==> config.mk <==
export PLATFORM = ihp-sg13g2
export DESIGN_NAME = seg7_scan_display_flat
export DESIGN_NICKNAME = d
export VERILOG_FILES = /design/src/rtl/seg7_scan_display_if.sv /design/src/rtl/seg7_scan_display.sv /design/src/flat_wrapper.sv
export SDC_FILE = /design/constraint.sdc
export NUM_CORES = 1
export LEC_CHECK = 0
export ABC_AREA = 1
export BUFFER_PORTS_ARGS = -buffer_cell sg13g2_buf_2
export CAP_MARGIN = 30
export CORE_ASPECT_RATIO = 1.1
export CORE_MARGIN = 22
export CORE_UTILIZATION = 55
export DETAILED_ROUTE_END_ITERATION = 8
export GPL_ROUTABILITY_DRIVEN = 0
export PLACE_DENSITY = 0.85
export SLEW_MARGIN = 20
export SYNTH_ARGS = -nofsm -noshare
export SYNTH_HDL_FRONTEND = slang
export SYNTH_SLANG_ARGS = --single-unit
==> constraint.sdc <==
create_clock -name clk -period 2.66 [get_ports clk]
set_input_delay 0 -clock clk [delete_from_list [all_inputs] [get_ports clk]]
set_output_delay 0 -clock clk [all_outputs]
set_load 0.02 [all_outputs]
==> src/rtl/seg7_scan_display_if.sv <==
// Bundle between the CPU status word and the seven-segment scan driver.
interface seg7_scan_display_if;
  logic [15:0] data;
  logic        load;
  logic        blank_lz;
  logic [6:0]  seg;
  logic [3:0]  an;
  logic        frame;
  logic        pending;

  modport master (output data, load, blank_lz, input seg, an, frame, pending);
  modport slave  (input data, load, blank_lz, output seg, an, frame, pending);
endinterface

==> src/rtl/seg7_scan_display.sv <==
// Four-digit multiplexed hex display driver; new values are committed only at a
// frame boundary so a scan never mixes old and new digits.
module seg7_scan_display #(
  parameter int unsigned REFRESH_DIV = 100000
) (
  input  logic                 clk,
  input  logic                 reset,
  seg7_scan_display_if.slave   bus
);

  localparam int unsigned CNT_W = (REFRESH_DIV > 1) ? $clog2(REFRESH_DIV) : 1;
  localparam logic [CNT_W-1:0] CNT_LAST = CNT_W'(REFRESH_DIV - 1);

  logic [CNT_W-1:0] cnt;
  logic [1:0]       idx;
  logic [15:0]      shadow;
  logic [15:0]      disp;
  logic             pending_q;
  logic             frame_q;
  logic [6:0]       seg_q;
  logic [3:0]       an_q;

  logic             last_c;
  logic             wrap_c;
  logic [3:0]       nib_c;
  logic             lz_c;
  logic             blank_c;
  logic [3:0]       an_c;
  logic [6:0]       seg_c;

  function automatic logic [6:0] hex7(input logic [3:0] n);
    logic [6:0] s;
    case (n)
      4'h0: s = 7'b1000000;
      4'h1: s = 7'b1111001;
      4'h2: s = 7'b0100100;
      4'h3: s = 7'b0110000;
      4'h4: s = 7'b0011001;
      4'h5: s = 7'b0010010;
      4'h6: s = 7'b0000010;
      4'h7: s = 7'b1111000;
      4'h8: s = 7'b0000000;
      4'h9: s = 7'b0010000;
      4'hA: s = 7'b0001000;
      4'hB: s = 7'b0000011;
      4'hC: s = 7'b1000110;
      4'hD: s = 7'b0100001;
      4'hE: s = 7'b0000110;
      default: s = 7'b0001110;
    endcase
    return s;
  endfunction

  assign last_c = (cnt == CNT_LAST);
  assign wrap_c = last_c && (idx == 2'd3);

  // Select the digit for the current slot and decide whether it is a leading zero.
  always_comb begin
    nib_c = disp[3:0];
    lz_c  = 1'b0;
    an_c  = 4'b1110;
    case (idx)
      2'd0: begin nib_c = disp[3:0];   lz_c = 1'b0;                an_c = 4'b1110; end
      2'd1: begin nib_c = disp[7:4];   lz_c = (disp[15:4]  == '0); an_c = 4'b1101; end
      2'd2: begin nib_c = disp[11:8];  lz_c = (disp[15:8]  == '0); an_c = 4'b1011; end
      default: begin nib_c = disp[15:12]; lz_c = (disp[15:12] == '0); an_c = 4'b0111; end
    endcase
    blank_c = bus.blank_lz && lz_c;
    seg_c   = hex7(nib_c);
  end

  always_ff @(posedge clk or negedge reset) begin
    if (!reset) begin
      cnt       <= '0;
      idx       <= 2'd0;
      shadow    <= 16'h0000;
      disp      <= 16'h0000;
      pending_q <= 1'b0;
      frame_q   <= 1'b0;
      an_q      <= 4'b1111;
      seg_q     <= 7'b1111111;
    end else begin
      cnt     <= last_c ? '0 : cnt + CNT_W'(1);
      if (last_c) idx <= idx + 2'd1;
      frame_q <= wrap_c;

      // A load on the wrap edge bypasses the shadow so it shows next frame.
      if (bus.load) begin
        shadow <= bus.data;
        if (wrap_c) begin
          disp      <= bus.data;
          pending_q <= 1'b0;
        end else begin
          pending_q <= 1'b1;
        end
      end else if (wrap_c && pending_q) begin
        disp      <= shadow;
        pending_q <= 1'b0;
      end

      an_q  <= blank_c ? 4'b1111 : an_c;
      seg_q <= blank_c ? 7'b1111111 : seg_c;
    end
  end

  assign bus.seg     = seg_q;
  assign bus.an      = an_q;
  assign bus.frame   = frame_q;
  assign bus.pending = pending_q;

endmodule

==> src/flat_wrapper.sv <==
// flat-port wrapper written by rule: the top's interface ports become plain ports
module seg7_scan_display_flat 
#(
  parameter int unsigned REFRESH_DIV = 100000
)
  (clk, reset, bus_data, bus_load, bus_blank_lz, bus_seg, bus_an, bus_frame, bus_pending);
  seg7_scan_display_if bus_i ();
  input  logic clk;
  input  logic reset;
  input wire logic [$bits(bus_i.data)-1:0] bus_data;
  input wire logic [$bits(bus_i.load)-1:0] bus_load;
  input wire logic [$bits(bus_i.blank_lz)-1:0] bus_blank_lz;
  output wire logic [$bits(bus_i.seg)-1:0] bus_seg;
  output wire logic [$bits(bus_i.an)-1:0] bus_an;
  output wire logic [$bits(bus_i.frame)-1:0] bus_frame;
  output wire logic [$bits(bus_i.pending)-1:0] bus_pending;
  assign bus_i.data = bus_data;
  assign bus_i.load = bus_load;
  assign bus_i.blank_lz = bus_blank_lz;
  assign bus_seg = bus_i.seg;
  assign bus_an = bus_i.an;
  assign bus_frame = bus_i.frame;
  assign bus_pending = bus_i.pending;
  seg7_scan_display #(.REFRESH_DIV(REFRESH_DIV)) u_core (.clk(clk), .reset(reset), .bus(bus_i));
endmodule
==> results of run 1 <==
[logic make-up (layout without fill, tap and decap cells)]
| group | after synthesis | count (layout) | synth area share |
|---|---|---|---|
| simple gates | 116 | 116 | 0.187 |
| buf+inv | 82 | 160 | 0.0881 |
| flops | 64 | 64 | 0.600 |
| compound gates | 51 | 51 | 0.0937 |
| xor+xnor | 9 | 9 | 0.0250 |
| mux | 2 | 2 | 0.00694 |
[routing by layer]
metal / track usage / vias up / share of wire / wire length, µm
Metal1: - / 1233 / - / -
Metal5: 0 / - / 0.0020 / 17
Metal2: 0.168 / 971 / 0.55 / 4700
Metal3: 0.0903 / 70 / 0.40 / 3420
Metal4: 0 / 3 / 0.043 / 367
[area by class of cell]
cell class | instances | share of cell area
Clock buffer | 17 | 0.0621
Inverter | 76 | 0.0656
Multi-Input combinational cell | 178 | 0.259
Sequential cell | 64 | 0.497
Timing Repair Buffer | 67 | 0.116
[tightest hold or removal path, stage by stage]
cell and delay [ps]:
buf_2 80, mux2_1 120, mux2_1 100
[where the power goes]
| part | switching [mW] | total, mW | internal [mW] |
|---|---|---|---|
| Combinational | 0.0583 | 0.110 | 0.0513 |
| Clock | 0.247 | 0.698 | 0.451 |
| Sequential | 0.0108 | 1.33 | 1.32 |
[state kept, by name, indices dropped and copies added, names as in the netlist]
register and cells:
u_core.cnt 17, u_core.disp 16, u_core.shadow 16, u_core.bus.seg 7, u_core.bus.an 4, u_core.idx 2, u_core.bus.frame 1, u_core.bus.pending 1
[path summary, 6_finish.rpt]
kind,depth (start not counted),startpoint,endpoint,slack [ps]
worst min-delay path,3,bus_load,u_core.disp[5]$_DFFE_PN0P_,40
max in group asynchronous,5,reset,u_core.bus.an[3]$_DFF_PN1_,1610
worst max register to register,8,u_core.cnt[0]$_DFF_PN0_,u_core.cnt[16]$_DFF_PN0_,1140
min in group asynchronous,2,reset,u_core.disp[13]$_DFFE_PN0P_,290
worst max-delay path,8,u_core.cnt[0]$_DFF_PN0_,u_core.cnt[16]$_DFF_PN0_,1140
worst min register to register,1,u_core.cnt[3]$_DFF_PN0_,u_core.cnt[3]$_DFF_PN0_,280
[metrics by stage]
stage	hold slack, ps	setup WS, ps	cells
after global routing	46.3	1010	402
after detailed placement	219	1190	364
after global placement	218	1240	364
final	43.6	1140	402
after CTS	30.1	1150	402
after floorplan	97.0	1420	324
[synth_stat cells, drive strengths merged]
master / n / area share
a21o: 1 / 0.0024
a21oi: 18 / 0.032
a221oi: 2 / 0.0056
a22oi: 4 / 0.0083
and2: 2 / 0.0035
buf: 6 / 0.0090
dfrbpq: 64 / 0.60
inv: 76 / 0.079
mux2: 2 / 0.0069
nand2: 44 / 0.061
nand2b: 6 / 0.010
nand3: 9 / 0.016
nand4: 3 / 0.0062
nor2: 31 / 0.044
nor2b: 1 / 0.0017
nor3: 16 / 0.036
nor4: 4 / 0.0083
o21ai: 26 / 0.045
xnor2: 8 / 0.022
xor2: 1 / 0.0028
[repair_timing]
item | CTS | global route
resized for setup | 0 | 0
hold buffers | 21 | 0
endpoints found under the hold margin | 35 | 0
==> flow_summary.json, run 1 <==
{
  "status": "finished, violations left",
  "violations": "fanout limit",
  "syn2layout_area_growth_pct": 20.6,
  "vias": 2277,
  "dpl-instance-area_um2": 5570,
  "seq_area_frac_synth": 0.600,
  "fin_crit_ps": 1520,
  "io_pins": 33,
  "drv_fanout": 1,
  "tightest_slew_ps": 429,
  "worst_slew_margin_rel": 0.829,
  "rsz0062_at_grt": "no",
  "fin_skew_ps": 2.76,
  "overflow": 0,
  "max_freq_mhz": 659,
  "end_kind": "register",
  "drv_slew": 0,
  "syn_area_um2": 5230,
  "crit_type": "reg -> reg",
  "drive_above_1_share": 0.142,
  "wl_per_cell_um": 21.2,
  "multi_input_area_um2": 1630,
  "fin_util": 0.693,
  "grt_pass1_wl_mm": 13.9,
  "tns_ps": 0,
  "path_buf_inv": 0,
  "drc": 0,
  "coreArea_um2": 9100,
  "dieWidth_um": 137,
  "p_total_mw": 2.14,
  "p_per_area_nw_per_um2": 340,
  "vias_per_cell": 5.66,
  "cts_root_buf": "buf_4",
  "critPathTopFamily": "simple AND/OR/NAND/NOR gates",
  "slowest_stage": "nand4_1",
  "first_pass_iters": 4,
  "clk_latency_ps": 320,
  "hold_class": "in -> reg",
  "n_antenna_cell": 0,
  "cpPeakStageDelay_ps": 270,
  "setup_viol": 0,
  "finish.instance_area_um2": 6310,
  "layout_commonest_cell": "inv_1",
  "die_h_um": 146,
  "fin_crit_sh": 0.570,
  "start_util": 0.574,
  "fp.dieArea_um2": 20000,
  "ant_nets": 0,
  "first_iter_violations": 121,
  "fillCellCount": 438,
  "clk_pin_slew_ps": 30,
  "tap_cells": 0,
  "syn_inst": 324,
  "seqCellArea_um2": 3140,
  "nets": 424,
  "crit_top_cell": "nor3_2",
  "hold_viol": 0,
  "drv_cap": 0,
  "yosys_warnings": 1,
  "crit_arrival_ps": 1720,
  "cts_buffer_depth": 2,
  "cts_buffers": 17,
  "ir_drop_uv": 3520,
  "dp_hpwl_mm": 6.28,
  "numClockSinks": 64,
  "finalWirelength_mm": 8.50,
  "worstPathRequired_ps": 2870,
  "most-common-layout-cells": "76 x inv_1, 64 x dfrbpq_1, 44 x nand2_1",
  "ys_ff_latch": 64,
  "grt_pass1_vias": 2272,
  "post_cts.repair.setup_buffers": 0,
  "static-leakage-power_nw": 215,
  "tritoncts": "done",
  "track_usage": 0.0620,
  "path_max_fanout": 5,
  "yosysUniqueCellTypes": 24,
  "portBuffers": 32,
  "htree_levels": 4,
  "crit_chain": "nand3_1 -> nor3_2 -> nand4_1 -> nor3_2 -> nand4_1 -> nor3_2 -> nor2_1 -> nor2_2",
  "num_rows": 26,
  "antenna_found_initial": 0,
  "cp-start-kind": "register",
  "grt_max_degree": 17,
  "syn_nets": 344,
  "avgSynthCellArea_um2": 16.1
}
Power figures use the tool's default switching activity.
==> inputs of run 2 (changes only) <==
--- a/config.mk
+++ b/config.mk
@@ -5,12 +5,12 @@
 export SDC_FILE = /design/constraint.sdc
 export NUM_CORES = 1
 export LEC_CHECK = 0
-export ABC_AREA = 1
+export ABC_AREA = 0
 export BUFFER_PORTS_ARGS = -buffer_cell sg13g2_buf_2
 export CAP_MARGIN = 30
 export CORE_ASPECT_RATIO = 1.1
 export CORE_MARGIN = 22
-export CORE_UTILIZATION = 55
+export CORE_UTILIZATION = 52
 export DETAILED_ROUTE_END_ITERATION = 8
 export GPL_ROUTABILITY_DRIVEN = 0
 export PLACE_DENSITY = 0.85
==> constraint.sdc (replaced) <==
create_clock -name clk -period 1.3 [get_ports clk]
set_input_delay 0 -clock clk [delete_from_list [all_inputs] [get_ports clk]]
set_output_delay 0 -clock clk [all_outputs]
set_load 0.02 [all_outputs]
==> run 2 against run 1 <==
Compared with the run above: the flow still finishes with violations (fanout limit); synthesized area shrank 1.6%; critical path depth down 4; via count decreased by 14%; synthesized cell count down 28%; setup slack got worse by 1100 ps.
==> flow_summary.json, run 2 <==
{
  "status": "finished, violations left",
  "violations": "fanout limit",
  "ys_ff_latch": 64,
  "slowest_stage": "mux4_1",
  "cpPeakStageDelay_ps": 380,
  "cts_buffers": 17,
  "grt_pass1_wl_mm": 13.2,
  "fin_skew_ps": 6.66,
  "most-common-layout-cells": "62 x dfrbpq_1, 40 x buf_1, 38 x buf_2",
  "first_iter_violations": 158,
  "drv_slew": 0,
  "whs_ps": 10.5,
  "fin_crit_sh": 0.949,
  "crit_chain": "mux4_1 -> nand2b_1 -> nor3_1 -> nor4_1",
  "drv_cap": 0,
  "reg_top3": "u_core.cnt (17), u_core.disp (16), u_core.shadow (16)",
  "cts_buffer_depth": 2,
  "tightest_slew_ps": 340,
  "die_h_um": 148,
  "drive_above_1_share": 0.174,
  "worst_slew_margin_rel": 0.864,
  "syn_area_um2": 5150,
  "largest_reg_flops": 17,
  "tap_cells": 0,
  "fin_util": 0.670,
  "overflow": 0,
  "finalWirelength_mm": 8.11,
  "numClockSinks": 64,
  "drv_fanout": 1,
  "portBuffers": 32,
  "crit_type": "reg -> reg",
  "wl_per_cell_um": 23.6,
  "vias_per_cell": 5.71,
  "yosysUniqueCellTypes": 28,
  "r2r-start": "u_core.idx[1]$_DFFE_PN0P_",
  "drc": 0,
  "hold_class": "in -> reg",
  "end_kind": "register",
  "ir_drop_uv": 6600,
  "holdPathEnd": "u_core.shadow[15]$_DFFE_PN0P_",
  "dpl.cell_count": 286,
  "tns_ps": 0,
  "ant_nets": 0,
  "antenna_found_initial": 0,
  "setup_viol": 0,
  "n_antenna_cell": 0,
  "path_max_fanout": 8,
  "io_pins": 33,
  "cts_root_buf": "buf_4",
  "hold_depth": 2,
  "path_buf_inv": 0,
  "tritoncts": "done",
  "synth_commonest_cells": "64 x dfrbpq_1, 33 x mux2_1, 20 x inv_1",
  "ys_top_cells_by_area": "dfrbpq_1 61%, mux2_1 12%, mux4_1 3.0%",
  "critPathTopFamily": "simple AND/OR/NAND/NOR gates",
  "grt_max_degree": 17,
  "grt_pass1_vias": 2145,
  "seq_area_frac_synth": 0.609,
  "avgSynthCellArea_um2": 22.1,
  "max_freq_mhz": 811,
  "htree_levels": 4,
  "dp_hpwl_mm": 5.61,
  "yosys_warnings": 1,
  "syn_nets": 253,
  "finish.instance_area_um2": 6470,
  "fillCellCount": 422,
  "p_per_area_nw_per_um2": 705,
  "vias": 1965,
  "static-leakage-power_nw": 251,
  "yosys.area.top_type": "dfrbpq_1",
  "crit_arrival_ps": 1430,
  "r2r_cells": 4,
  "coreArea_um2": 9650,
  "clk_latency_ps": 330,
  "synth.top_cell.area_share": 0.609,
  "ys.flop_type": "dfrbpq_1",
  "fin_ws_ps": 66.5,
  "fin_cells": 344,
  "yosysMostFrequentCell": "dfrbpq_1",
  "top_register": "u_core.cnt",
  "start_util": 0.533,
  "dpl-instance-area_um2": 5570,
  "syn_inst": 233,
  "fp.dieArea_um2": 20600,
  "layout_commonest_cell": "dfrbpq_1",
  "pre_cts_ws_ps": 30.1,
  "rsz0062_at_grt": "yes",
  "clk_pin_slew_ps": 30,
  "first_pass_iters": 4,
  "hold_viol": 0,
  "syn2layout_area_growth_pct": 25.7,
  "r2r_setup_slack_ps": 70,
  "dieWidth_um": 139,
  "nets": 351,
  "track_usage": 0.0583,
  "cp-start-kind": "register",
  "p_total_mw": 4.56,
  "worstPathRequired_ps": 1500,
  "num_rows": 27,
  "rr_endpoint": "u_core.bus.seg[0]$_DFF_PN1_",
  "fin_crit_ps": 1230,
  "hold_start": "bus_load"
}
[run 2: how the worst max path moves through the flow]
stage / from / cells after the start / to / slack, ps
after global routing: u_core.disp[11]$_DFFE_PN0P_ / 4 / u_core.bus.seg[4]$_DFF_PN1_ / -4
after CTS: u_core.cnt[1]$_DFF_PN0_ / 7 / u_core.cnt[12]$_DFF_PN0_ / 6
after floorplan: u_core.cnt[2]$_DFF_PN0_ / 6 / u_core.disp[10]$_DFFE_PN0P_ / -160
after global placement: u_core.idx[1]$_DFFE_PN0P_ / 4 / u_core.bus.seg[3]$_DFF_PN1_ / 70
final: u_core.idx[1]$_DFFE_PN0P_ / 4 / u_core.bus.seg[0]$_DFF_PN1_ / 70
after detailed placement: u_core.cnt[2]$_DFF_PN0_ / 7 / u_core.cnt[12]$_DFF_PN0_ / 30
[run 2: area by class of cell]
type | count | area [µm²] | share of cell area
Clock buffer | 32 | 501 | 0.0774
Sequential cell | 64 | 3140 | 0.485
Multi-Input combinational cell | 142 | 1820 | 0.281
Timing Repair Buffer | 86 | 900 | 0.139
Inverter | 20 | 109 | 0.0168
[run 2: cell families (layout without fill, tap and decap cells)]
kind of cell,after synthesis,after routing,share of synthesized area
AO/OA/AOI/OAI,20,20,0.0405
buffers and inverters,27,138,0.0374
AND/OR/NAND/NOR,70,70,0.125
multiplexers,37,37,0.146
flip-flops,64,64,0.609
XOR/XNOR,15,15,0.0423
[run 2: timing repair]
item                                   4_1_cts  5_1_grt
gates resized for setup                      0        4
hold buffers                                22        0
setup buffers                                0        4
setup endpoints to repair                    0       20
endpoints found under the hold margin       38        0
[run 2: power by group]
group / internal, mW / switching [mW] / total (mW)
Clock: 1.06 / 0.553 / 1.61
Sequential: 2.70 / 0.0193 / 2.72
Combinational: 0.127 / 0.0997 / 0.227
Total: 3.89 / 0.672 / 4.56
[run 2: metal layers]
metal	wire length [µm]	share of wire	vias to the layer above	global-route usage
Metal1	-	-	1073	-
Metal2	4630	0.57	870	0.156
Metal3	3410	0.42	22	0.0867
Metal4	72	0.0089	0	0
Metal5	0	0	-	0
==> inputs of run 3 (changes only) <==
--- a/config.mk
+++ b/config.mk
@@ -13,7 +13,7 @@
 export CORE_UTILIZATION = 52
 export DETAILED_ROUTE_END_ITERATION = 8
 export GPL_ROUTABILITY_DRIVEN = 0
-export PLACE_DENSITY = 0.85
+export PLACE_DENSITY = 0.78
 export SLEW_MARGIN = 20
 export SYNTH_ARGS = -nofsm -noshare
 export SYNTH_HDL_FRONTEND = slang
==> run 3 against run 2 <==
Compared with the run above: worst hold slack improved by 200 ps; critical endpoint is now u_core.disp[15]$_DFFE_PN0P_; sequential power about the same; the run still ends with fanout limit unresolved; die area unchanged; utilization increased by 0.68 points; highest routed layer unchanged; critical path type unchanged; sequential cell count unchanged; non-clock buffer count increased by 4.
==> flow_summary.json, run 3 (synthesis results as in run 2) <==
{
  "status": "finished, violations left",
  "violations": "fanout limit",
  "clk_pin_slew_ps": 30,
  "ir_drop_uv": 4230,
  "fin_skew_ps": 6.15,
  "r2r_cells": 6,
  "pre_cts_ws_ps": 29.9,
  "worstPathRequired_ps": 1510,
  "path_max_fanout": 7,
  "critPathTopFamily": "simple AND/OR/NAND/NOR gates",
  "coreArea_um2": 9650,
  "dieWidth_um": 139,
  "grt_use_metal4": 0,
  "path_buf_inv": 2,
  "finalWirelength_mm": 8.17,
  "cp-start-kind": "register",
  "fin_crit_ps": 1270,
  "crit_type": "reg -> reg",
  "drv_fanout": 1,
  "grt_pass1_vias": 2057,
  "largest_reg_flops": 17,
  "slowest_stage": "nor4_2",
  "portBuffers": 32,
  "dpl.cell_count": 288,
  "drv_cap": 0,
  "hold_viol": 0,
  "r2r-start": "u_core.cnt[0]$_DFF_PN0_",
  "max_freq_mhz": 789,
  "vias_per_cell": 5.76,
  "static-leakage-power_nw": 242,
  "setup_viol": 0,
  "top_usage_layer": "Metal2",
  "track_usage": 0.0581,
  "num_rows": 27,
  "numClockSinks": 64,
  "cpPeakStageDelay_ps": 220,
  "n_antenna_cell": 0,
  "hold_class": "in -> async",
  "most-common-layout-cells": "61 x dfrbpq_1, 45 x buf_1, 34 x buf_2",
  "tap_cells": 0,
  "rr_endpoint": "u_core.disp[15]$_DFFE_PN0P_",
  "tritoncts": "done",
  "use_metal3": 0.0863,
  "tightest_slew_ps": 356,
  "drc": 0,
  "crit_chain": "and4_1 -> nand4_1 -> nor4_2 -> buf_2 -> buf_8 -> mux2_1",
  "first_pass_iters": 4,
  "top_register": "u_core.cnt",
  "grt_pass1_wl_mm": 13.0,
  "crit_arrival_ps": 1480,
  "syn2layout_area_growth_pct": 26.9,
  "ant_nets": 0,
  "worst_slew_margin_rel": 0.858,
  "overflow": 0,
  "r2r_setup_slack_ps": 30,
  "grt_max_degree": 17,
  "fin_ws_ps": 33.2,
  "fin_cells": 348,
  "gr-usage-metal2": 0.155,
  "clk_latency_ps": 330,
  "first_iter_violations": 92,
  "cts_root_buf": "buf_4",
  "layout_commonest_cell": "dfrbpq_1",
  "cts_buffer_depth": 2,
  "end_kind": "register",
  "p_per_area_nw_per_um2": 699,
  "htree_levels": 4,
  "die_h_um": 148,
  "wl_per_cell_um": 23.5,
  "fin_crit_sh": 0.974,
  "vias": 2006,
  "drv_slew": 0,
  "reg_top3": "u_core.cnt (17), u_core.disp (16), u_core.shadow (16)",
  "cts_buffers": 17,
  "nets": 355,
  "io_pins": 33,
  "fillCellCount": 445,
  "start_util": 0.533,
  "dp_hpwl_mm": 5.57,
  "antenna_found_initial": 0,
  "fp.dieArea_um2": 20600,
  "drive_above_1_share": 0.172
}
-- run 3: cell types whose count changed in the layout (fill, tap and decap cells not counted), sizes merged --
cell | previous run | this run
buf | 96 | 98
dlygate4sd3 | 22 | 24
-- run 3: stage by stage --
step                      setup TNS (ps)   util  instance area [µm²]  power, mW  hold WS (ps)
final                                  0  0.677                 6530       4.57           208
after floorplan                    -1990      -                 5150       2.84          97.0
after CTS                              0  0.670                 6470       4.60           193
after global routing               -55.4  0.677                 6530       4.70           186
after global placement                 0  0.578                 5580       2.92           184
after detailed placement               0  0.578                 5580       2.92           183
-- run 3: worst reg2reg max path, delay by kind of cell (launching register included) --
kind / cells / stage delay (ps)
AND/OR/NAND/NOR: 3 / 540
multiplexers: 1 / 160
flip-flops: 1 / 210
buffers and inverters: 2 / 240
-- run 3: routing by layer --
metal	routed length (µm)	vias to the layer above
Metal5	0	-
Metal4	174	0
Metal3	3460	26
Metal2	4530	896
Metal1	-	1084
-- run 3: report_power, final --
group          total [mW]  internal [mW]  switching [mW]
Clock                1.61           1.05           0.557
Sequential           2.73           2.70          0.0205
Combinational       0.232          0.132          0.0998
-- run 3: final cells by class --
cell class	instances	area (µm²)	share of cell area
clock buffers	32	501	0.0766
inverters	20	109	0.0167
multi-input cells	142	1830	0.280
flip-flops and latches	64	3140	0.481
repair buffers	90	956	0.146
-- run 3: repair_timing --
action,in CTS,in global routing
hold buffers,24,0
endpoints found under the setup margin,0,18
hold endpoints to repair,36,0
gates resized for setup,0,8
setup buffers,0,4
-- run 3: worst max path at each step --
stage / endpoint / depth (start not counted) / startpoint
after global routing: u_core.disp[15]$_DFFE_PN0P_ / 6 / u_core.cnt[0]$_DFF_PN0_
after global placement: u_core.disp[14]$_DFFE_PN0P_ / 5 / u_core.cnt[7]$_DFF_PN0_
after CTS: u_core.disp[15]$_DFFE_PN0P_ / 5 / u_core.cnt[7]$_DFF_PN0_
after detailed placement: u_core.disp[14]$_DFFE_PN0P_ / 5 / u_core.cnt[7]$_DFF_PN0_
after floorplan: u_core.disp[10]$_DFFE_PN0P_ / 6 / u_core.cnt[2]$_DFF_PN0_
final: u_core.disp[15]$_DFFE_PN0P_ / 6 / u_core.cnt[0]$_DFF_PN0_
